<file path="config.mk">
export PLATFORM = ihp-sg13g2
export DESIGN_NAME = s2_rx
export DESIGN_NICKNAME = d
export VERILOG_FILES = /design/src/rtl/s2_pkg.sv /design/src/rtl/s2_shift_reg.sv /design/src/rtl/s2_rx.sv
export SDC_FILE = /design/constraint.sdc
export NUM_CORES = 1
export LEC_CHECK = 0
export BUFFER_PORTS_ARGS = -buffer_cell sg13g2_buf_4
export CAP_MARGIN = 20
export CORE_MARGIN = 20
export CORE_UTILIZATION = 55
export CTS_CLUSTER_DIAMETER = 80
export DETAILED_ROUTE_END_ITERATION = 8
export PLACE_DENSITY_LB_ADDON = 0.05
export SLEW_MARGIN = 20
export SYNTH_ARGS = -nofsm -noshare
export SYNTH_HDL_FRONTEND = slang
export SYNTH_SLANG_ARGS = --single-unit
</file>
<file path="constraint.sdc">
create_clock -name clk -period 3.8 [get_ports clk]
set_input_delay 0.38 -clock clk [delete_from_list [all_inputs] [get_ports clk]]
set_output_delay 0.38 -clock clk [all_outputs]
set_load 0.005 [all_outputs]
</file>
<file path="src/rtl/s2_pkg.sv">
// Shared types and constants for the S2 serial frame receiver.
// Frame layout: ADDR_W address bits followed by DATA_W data bits, MSB-first.
package s2_pkg;

    localparam int ADDR_W     = 3;
    localparam int DATA_W     = 18;
    localparam int NUM_FRAMES = 8;
    localparam int FRAME_LEN  = ADDR_W + DATA_W;

    localparam logic RB2_READ  = 1'b1;
    localparam logic RB2_WRITE = 1'b0;

    typedef enum logic [2:0] {
        IDLE    = 3'd0,
        SHIFT   = 3'd1,
        WRITE   = 3'd2,
        WAIT_HI = 3'd3,
        DONE    = 3'd4
    } state_t;

endpackage

</file>
<file path="src/rtl/s2_shift_reg.sv">
// MSB-first serial-in/parallel-out frame register with shift enable and clear.
// The first bit shifted in ends up in the top of the address field.
module s2_shift_reg #(
    parameter int ADDR_W = s2_pkg::ADDR_W,
    parameter int DATA_W = s2_pkg::DATA_W
) (
    input  logic              clk,
    input  logic              rst,
    input  logic              clr,
    input  logic              en,
    input  logic              din,
    output logic [ADDR_W-1:0] addr_field,
    output logic [DATA_W-1:0] data_field
);

    localparam int LEN = ADDR_W + DATA_W;

    logic [LEN-1:0] q;

    always_ff @(posedge clk or posedge rst) begin
        if (rst) begin
            q <= '0;
        end else if (clr) begin
            q <= '0;
        end else if (en) begin
            q <= {q[LEN-2:0], din};
        end
    end

    assign addr_field = q[LEN-1 -: ADDR_W];
    assign data_field = q[DATA_W-1:0];

endmodule

</file>
<file path="src/rtl/s2_rx.sv">
// Serial frame receiver: deserializes sen/sd frames and writes each data word
// into the RB2 register bank at the frame's address; done after NUM_FRAMES writes.
//
// state   | meaning
// IDLE    | waiting for sen low; first low edge samples bit 0
// SHIFT   | collecting bits 1..FRAME_LEN-1; sen high aborts the frame
// WRITE   | frame complete; RB2 write strobe is registered out next cycle
// WAIT_HI | swallowing extra bits until sen returns high
// DONE    | NUM_FRAMES written; link ignored until reset
module s2_rx #(
    parameter int ADDR_W     = s2_pkg::ADDR_W,
    parameter int DATA_W     = s2_pkg::DATA_W,
    parameter int NUM_FRAMES = s2_pkg::NUM_FRAMES
) (
    input  logic              clk,
    input  logic              rst,
    input  logic              sen,
    input  logic              sd,
    output logic              RB2_RW,
    output logic [ADDR_W-1:0] RB2_A,
    output logic [DATA_W-1:0] RB2_D,
    input  logic [DATA_W-1:0] RB2_Q,
    output logic              done
);

    import s2_pkg::*;

    localparam int LEN    = ADDR_W + DATA_W;
    localparam int CNT_W  = $clog2(LEN + 1);
    localparam int FCNT_W = $clog2(NUM_FRAMES + 1);

    localparam logic [CNT_W-1:0]  LAST_BIT   = CNT_W'(LEN - 1);
    localparam logic [FCNT_W-1:0] LAST_FRAME = FCNT_W'(NUM_FRAMES - 1);

    state_t state;
    state_t state_nxt;

    logic [CNT_W-1:0]  bit_cnt;
    logic [FCNT_W-1:0] frm_cnt;

    logic              sh_en;
    logic              sh_clr;
    logic [ADDR_W-1:0] addr_field;
    logic [DATA_W-1:0] data_field;

    logic              rw_nxt;
    logic [ADDR_W-1:0] a_nxt;
    logic [DATA_W-1:0] d_nxt;
    logic              done_nxt;

    // Read data is never consumed by the receiver.
    logic unused_q;
    assign unused_q = ^RB2_Q;

    s2_shift_reg #(
        .ADDR_W (ADDR_W),
        .DATA_W (DATA_W)
    ) u_shift (
        .clk        (clk),
        .rst        (rst),
        .clr        (sh_clr),
        .en         (sh_en),
        .din        (sd),
        .addr_field (addr_field),
        .data_field (data_field)
    );

    always_ff @(posedge clk or posedge rst) begin
        if (rst) begin
            state <= IDLE;
        end else begin
            state <= state_nxt;
        end
    end

    always_comb begin
        state_nxt = state;
        case (state)
            IDLE: begin
                if (!sen) state_nxt = SHIFT;
            end
            SHIFT: begin
                if (sen)                   state_nxt = IDLE;
                else if (bit_cnt == LAST_BIT) state_nxt = WRITE;
            end
            WRITE: begin
                // A single sen-high cycle right after the last bit lands here,
                // so it must already count as the inter-frame gap.
                if (frm_cnt == LAST_FRAME) state_nxt = DONE;
                else if (sen)              state_nxt = IDLE;
                else                       state_nxt = WAIT_HI;
            end
            WAIT_HI: begin
                if (sen) state_nxt = IDLE;
            end
            DONE: begin
                state_nxt = DONE;
            end
            default: begin
                state_nxt = IDLE;
            end
        endcase
    end

    always_comb begin
        sh_en  = 1'b0;
        sh_clr = 1'b0;
        if (state == IDLE || state == SHIFT) begin
            sh_en  = !sen;
            sh_clr = sen;
        end
    end

    always_ff @(posedge clk or posedge rst) begin
        if (rst) begin
            bit_cnt <= '0;
        end else if (state == IDLE && !sen) begin
            bit_cnt <= CNT_W'(1);
        end else if (state == SHIFT && !sen) begin
            bit_cnt <= bit_cnt + CNT_W'(1);
        end else begin
            bit_cnt <= '0;
        end
    end

    always_ff @(posedge clk or posedge rst) begin
        if (rst) begin
            frm_cnt <= '0;
        end else if (state == WRITE) begin
            frm_cnt <= frm_cnt + FCNT_W'(1);
        end
    end

    always_comb begin
        rw_nxt   = RB2_READ;
        a_nxt    = RB2_A;
        d_nxt    = RB2_D;
        done_nxt = done;
        if (state == WRITE) begin
            rw_nxt = RB2_WRITE;
            a_nxt  = addr_field;
            d_nxt  = data_field;
        end
        if (state == DONE) begin
            done_nxt = 1'b1;
        end
    end

    always_ff @(posedge clk or posedge rst) begin
        if (rst) begin
            RB2_RW <= RB2_READ;
            RB2_A  <= '0;
            RB2_D  <= '0;
            done   <= 1'b0;
        end else begin
            RB2_RW <= rw_nxt;
            RB2_A  <= a_nxt;
            RB2_D  <= d_nxt;
            done   <= done_nxt;
        end
    end

endmodule

</file>
==> results of run 1 <==
-- worst max-delay path, delay by kind of cell, from the launching register on --
kind                   cells  cell delay (ns)
multiplexers               1             0.23
buffers and inverters      2             0.44
AND/OR/NAND/NOR            2             0.31
flip-flops                 1             0.22
-- worst paths after layout --
kind / end / slack [ns]
worst min register to register: frm_cnt[1] / 0.28
worst max-delay path: RB2_D[17] / 2.47
max in group asynchronous: RB2_D[14] / 2.85
min in group asynchronous: RB2_RW / 0.44
worst min-delay path: frm_cnt[1] / 0.28
worst max register to register: RB2_D[17] / 2.47
-- routing by layer --
metal   vias up  track usage (%)
Metal1      799                -
Metal2      650             14.4
Metal3       20             8.26
Metal4        0                0
Metal5        -                0
-- power groups by stage --
stage	logic (W)	clock network (W)	registers [W]
after detailed placement	0.0000546	0	0.000838
after global placement	0.0000538	0	0.000837
after floorplan	0.0000246	0	0.000837
after global routing	0.0000582	0.000232	0.000827
final	0.0000531	0.000203	0.000827
after CTS	0.0000550	0.000210	0.000827
-- per-stage QoR --
| stage | total power [W] | area (µm²) | std cells |
|---|---|---|---|
| after global routing | 0.00112 | 4800 | 245 |
| after floorplan | 0.000861 | 4260 | 199 |
| after CTS | 0.00109 | 4800 | 245 |
| after global placement | 0.000891 | 4670 | 236 |
| after detailed placement | 0.000893 | 4670 | 236 |
| final | 0.00108 | 4800 | 245 |
-- cells by family after synthesis --
group / Yosys count / synth area share, %
flops: 56 / 64.3
buf+inv: 18 / 3.87
mux: 21 / 9.06
compound gates: 26 / 5.87
xor+xnor: 8 / 2.72
simple gates: 70 / 14.1
-- state kept, by name, summed over array words and instances (netlist names) --
signal     flops
frm_cnt        4
done           1
state          3
u_shift.q     21
bit_cnt        5
RB2_D         18
RB2_A          3
RB2_RW         1
-- layout by cell type (no fill, tap or decap) --
cell type   n
a21o_1      1
a21oi_1     2
a221oi_1    2
and4_1      1
buf_1      21
buf_4      35
dfrbpq_1   56
inv_1       8
mux2_1     18
mux2_2      3
nand2_1    25
nand2b_1   23
nand2b_2    1
nand3_1     1
nand4_1     2
nor2_1      6
nor2_2      1
nor2b_1     3
nor3_1      3
nor4_1      1
o21ai_1    21
or2_1       2
or4_1       1
xnor2_1     5
xor2_1      3
-- layout make-up --
cell class                 count  share of cell area [%]
clock buffer                   9                    2.72
sequential                    56                    57.1
multi-input combinational    125                    28.2
timing repair buffer          47                    11.0
inverter                       8                   0.907
==> summary.txt, run 1 <==
Outcome
  • Outcome: complete, no violations

Cells and area
  • Final Util: between 60% and 70%
  • Fill count: roughly 340
  • Nets: about 270
  • Area of the multi-input gates: 0.00136 mm²
  • Syn-to-layout area delta: 12.6%
  • Share of layout cells above drive strength 1: ~16%
  • Register area: approximately 0.0027 mm²
  • Number of diodes: 0

Placed design
  • Post-DP HPWL: ~4500 µm
  • Pre-CTS setup slack: 2.48 ns
  • IO Port Bufs: 26
  • RD Place Congestion: just under 0.5

Setup path
  • R2R cell count: 5
  • Crit path max fanout: 8
  • Crit path arrival time: approximately 1.4 ns
  • Cell mode on critical path: buf_1
  • CP max stage delay: 0.25 ns
  • Critical path class: register to register
  • CP startpoint kind: register
  • CP max stage cell: buf_1
  • Crit path capture type: register
  • CP cell instances: nand2b_2 -> nor2_2 -> buf_1 -> buf_1 -> mux2_2
  • Req. time, crit path: around 3.9 ns
  • Worst r2r src: state[0]
  • Worst Setup SP: state[0]

Die
  • DIE HEIGHT: roughly 130 µm
  • Core footprint: between 0.007 and 0.008 mm²
  • Starting Density: roughly 58%
  • Row cnt: 22
  • N_taps: 0
  • Die Area: between 0.015 and 0.02 mm²
  • Num ports: between 40 and 50
  • Die Width: between 100 and 150 µm

Routing
  • DR vias/cell: between 5 and 6
  • WL per Instance: 24.6 µm
  • Vias: 1,469
  • Routed Antenna Nets: 0
  • DR pass1 iterations: 4
  • Top sig layer: Metal4
  • DRC Markers: 0
  • Metal4 wire length: roughly 90 µm
  • DR iter-0 viols: 49
  • Routed Metal3 length: between 2000 and 3000 µm
  • Total Wirelength: about 6000 µm
  • Metal2 Wirelength: around 3400 µm

Timing
  • Hold Slack: 0.283 ns
  • Max-fanout violation count: 0
  • Final period util: between 30% and 40%
  • Actual slew at the worst max-slew pin: ~0.23 ns
  • Hold Fails Final Rpt: 0
  • Fin worst setup slack: around 2.5 ns
  • Fin Clk Skew: ~0.0027 ns
  • Max Slew Vio Count: 0
  • Final setup vio count: 0
  • Max Fclk: between 0.7 and 0.8 GHz
  • Fin crit period: 1.33 ns
  • Worst relative slew slack: 90.7%
  • RSZ-0062 raised after global routing: no
  • Setup TNS: 0 ns

Clock tree
  • Post-CTS setup buffers: 0
  • Total CTS buffers: 9
  • Clk root buf: buf_4
  • CTS tree: built
  • Worst-path clk slew: ~0.05 ns
  • Number of clock sinks: 56
  • CTS Buffer Depth: 2
  • Hold buffers post-CTS: 0
  • Worst-Skew Late Latency: around 0.23 ns
  • H-tree depth: 3
  • Post-CTS sizing: 0

Synthesis
  • Post-Synthesis Cells: between 150 and 200
  • Post-synth top cells: dfrbpq_1, nand2_1, nand2b_1
  • Synth area leaders: dfrbpq_1, mux2_1, nand2b_1
  • Most used DFF post-synth: dfrbpq_1
  • Cell variety after synth: 27
  • Cell with the most instances after synthesis: dfrbpq_1
  • Post-synthesis register bit count: between 50 and 60
  • Synth top area share: between 60% and 70%
  • YS warnings: 1
  • Syn Std Cell Area: between 0.004 and 0.005 mm²
  • Syn Area/Cell: around 21 µm²
  • Synthesized Nets: between 200 and 250
  • Area leader, netlist: dfrbpq_1
  • Post-synthesis sequential area ratio: 64.3%

Global routing
  • First-pass GRT wire length: between 9000 and 10,000 µm
  • Vias in the first global route: approximately 1,600
  • Largest net degree at the start of global routing: 9
  • Initial antenna violation count: 0
  • GR Util All Layers: between 5 and 6%
  • Grt ovf: 0

Power and ir drop
  • Sw Ratio: 13.3%
  • Clock power share: around a fifth
  • PD cells: approximately 230 mW/mm²
  • NetSw: between 0.0001 and 0.00015 W
  • Worst VDD drop: between 4 and 5 mV
  • Register share of total power: roughly 76%
  • P_leak: about 190 nW
  • Combinational power share: slightly below 5%
  • P_int: between 0.0009 and 0.001 W

Hold path
  • Worst hold start: frm_cnt[1]
  • Worst hold path type: register to register
  • Hold path cells: 1

Job
  • Max Cap Violations: 0
Power figures use the tool's default switching activity.
==> run 2, diff against run 1 <==
- ABC_AREA: not set -> 1
- clock period: 3.8 -> 1.3 ns (I/O delays scaled with it)
==> summary.txt, run 2 <==
Timing
  • Worst relative slew slack: between 80 and 90%
  • Setup TNS: 0 ns
  • Fin Clk Skew: 0.00365 ns
  • Max Fclk: 0.942 GHz
  • Hold Slack: roughly 0.080 ns
  • Max Slew Vio Count: 0
  • Fin crit period: 1.06 ns
  • Final setup vio count: 0
  • Hold Fails Final Rpt: 0
  • Actual slew at the worst max-slew pin: about 0.31 ns
  • RSZ-0062 raised after global routing: no
  • Final period util: around four fifths
  • Max-fanout violation count: 0

Cells and area
  • Final Non-Filler Cells: 289
  • Most flops, register: u_shift.q
  • Nets: around 310
  • Share of layout cells above drive strength 1: 16.6%
  • Most common cell after layout, fill and taps aside: dfrbpq_1
  • Regs by FF count: u_shift.q: 21 flops, RB2_D: 18 flops, bit_cnt: 5 flops
  • Number of flip-flops in the largest register: 21
  • Number of diodes: 0
  • Most frequent cells in the layout: dfrbpq_1, nand2_1, buf_4
  • Final Instance Area: roughly 0.0048 mm²
  • Final Util: around 66%
  • Syn-to-layout area delta: 13.2%

Clock tree
  • Total CTS buffers: 9
  • Worst-path clk slew: ~0.050 ns
  • Hold buffers post-CTS: 0
  • Worst-Skew Late Latency: 0.23 ns
  • Post-CTS setup buffers: 0
  • Number of clock sinks: between 50 and 60
  • H-tree depth: 3
  • Post-CTS sizing: 0
  • Clk root buf: buf_4
  • CTS tree: built
  • CTS Buffer Depth: 2

Synthesis
  • Compound-gate portion of the synthesized area: under 10%
  • Largest family of logic cells by synthesized area: simple AND/OR/NAND/NOR gates
  • Post-synthesis register bit count: 56
  • Mux contribution to synthesized area: less than 1%
  • Simple-Gate Fraction of Synth Area: 17.2%
  • Cell with the most instances after synthesis: dfrbpq_1
  • Cell variety after synth: 23
  • Post-synthesis sequential area ratio: between 60% and 70%
  • Synthesized Nets: ~260
  • Post-Synthesis Cells: 240
  • Most used DFF post-synth: dfrbpq_1
  • Syn Area/Cell: 17.8 µm²
  • Synth area leaders: dfrbpq_1, nand2_1, nor2_1
  • YS warnings: 1
  • Post-synthesis xor/xnor area fraction: less than 1%
  • Post-synth top cells: dfrbpq_1, nand2_1, inv_1
  • Area leader, netlist: dfrbpq_1
  • Synth top area share: 64.3%
  • Syn Std Cell Area: roughly 0.0043 mm²

Global routing
  • GR Layer Usage Metal4: 0%
  • Metal2 Track Usage GR: a little over an eighth
  • GR Util All Layers: under 10%
  • GR peak layer: Metal2
  • Vias in the first global route: roughly 1,800
  • GR Util Metal3: ~8.7%
  • Largest net degree at the start of global routing: 9
  • First-pass GRT wire length: between 9000 and 10,000 µm
  • Grt ovf: 0
  • Initial antenna violation count: 0

Routing
  • DRC Markers: 0
  • Total Wirelength: 5850 µm
  • Routed Antenna Nets: 0
  • WL per Instance: approximately 20 µm
  • DR pass1 iterations: 4
  • DR vias/cell: between 5 and 6
  • Vias: between 1,500 and 2,000
  • DR iter-0 viols: 39

Hold path
  • Worst hold start: sd
  • Hold path cells: 3
  • Worst-case hold path end point: u_shift.q[0]
  • Worst hold path type: input port to register

Power and ir drop
  • Worst VDD drop: 10.4 mV
  • Combinational power share: between 20% and 30%
  • Register share of total power: between 60 and 70%
  • PD cells: 1000 mW/mm²
  • Clock power share: about 12%
  • Sw Ratio: between 20% and 30%
  • P_leak: approximately 180 nW
  • P_int: 0.00382 W
  • NetSw: 0.00101 W

Setup path
  • Crit path capture type: register
  • R2R cell count: 6
  • Worst Path Buf+Inv: 2
  • CP delay by family, top: simple AND/OR/NAND/NOR gates
  • Critical path class: register to register
  • CP cell instances: nand2_1 -> nor2_2 -> buf_1 -> buf_1 -> nor2_1 -> a21oi_1
  • Req. time, crit path: roughly 1.4 ns
  • CP max stage delay: 0.25 ns
  • Register-to-Register Setup Slack: roughly 0.24 ns
  • Cell mode on critical path: buf_1
  • Crit path max fanout: 7
  • CP startpoint kind: register
  • CP max stage cell: dfrbpq_1
  • Worst r2r src: state[1]
  • Reg2reg end: RB2_D[12]
  • Crit path arrival time: approximately 1.2 ns

Die
  • Num ports: between 40 and 50
  • Starting Density: between 50 and 60%
  • Core footprint: 0.00730 mm²
  • DIE HEIGHT: 128 µm
  • Row cnt: 22
  • Die Width: 128 µm
  • Die Area: about 0.016 mm²
  • N_taps: 0

Outcome
  • Outcome: complete, no violations

Job
  • Max Cap Violations: 0

Placed design
  • Post-DP HPWL: about 4500 µm
  • IO Port Bufs: 26
  • Placed cells: 280
  • DP Area: roughly 0.0047 mm²
  • RD Place Congestion: approximately 0.47
run 2: cell types whose count changed after synthesis, sizes merged, moves of 3 or more:
cell    before  now
xnor2        5    1
a21oi        2   23
nor2         7   33
nand2       25   41
nor3         3    6
nand2b      24    1
inv          8   33
mux2        21    1
nand3        1    7
run 2: logic make-up after synthesis:
logic type,after synthesis
buffers and inverters,43
DFF,56
and+or+nand+nor,93
AOI/OAI and AO/OA,45
xor gates and xnor gates,2
muxes,1
run 2: power groups by stage:
stage | clock [W] | sequential, W | combinational (W)
floorplan | 0 | 0.00316 | 0.000598
global placement | 0 | 0.00319 | 0.00109
detailed placement | 0 | 0.00320 | 0.00112
CTS | 0.000607 | 0.00317 | 0.00112
global route | 0.000660 | 0.00319 | 0.00124
finish | 0.000588 | 0.00316 | 0.00109
run 2: layout make-up:
type | instances | area (µm²)
sequential | 56 | 2740
clock buffer | 9 | 131
timing repair buffer | 50 | 572
fill | 362 | 2480
multi-input combinational | 141 | 1190
inverter | 33 | 191
run 2: how the worst max path moves through the flow:
stage                  start   endpoint  slack [ns]  depth (start not counted)
floorplan                rst   RB2_A[0]        0.48                          1
global placement    state[1]   state[1]        0.24                          6
detailed placement  state[1]   state[1]        0.25                          6
CTS                 state[1]   state[1]        0.24                          6
global route        state[1]   state[1]        0.12                          6
finish              state[1]  RB2_D[12]        0.24                          6
run 2: worst register-to-register path, delay by kind of cell, from the launching register on:
| family | cells | stage delay, ns |
|---|---|---|
| AO/OA/AOI/OAI | 1 | 0.06 |
| buffers and inverters | 2 | 0.29 |
| flip-flops | 1 | 0.25 |
| AND/OR/NAND/NOR | 3 | 0.35 |
run 2: stage by stage:
stage                     total power [W]  setup WS (ns)
after CTS                         0.00490          0.237
after floorplan                   0.00376          0.480
after global routing              0.00509          0.117
after global placement            0.00429          0.244
after detailed placement          0.00432          0.250
final                             0.00484          0.238
run 2: layer usage:
layer   up-vias  routed length (µm)  part of all wire, %
Metal1      903                   -                    -
Metal2      695                3150                   54
Metal3        4                2670                   46
Metal4        0                  27                 0.46
Metal5        -                   0                    0
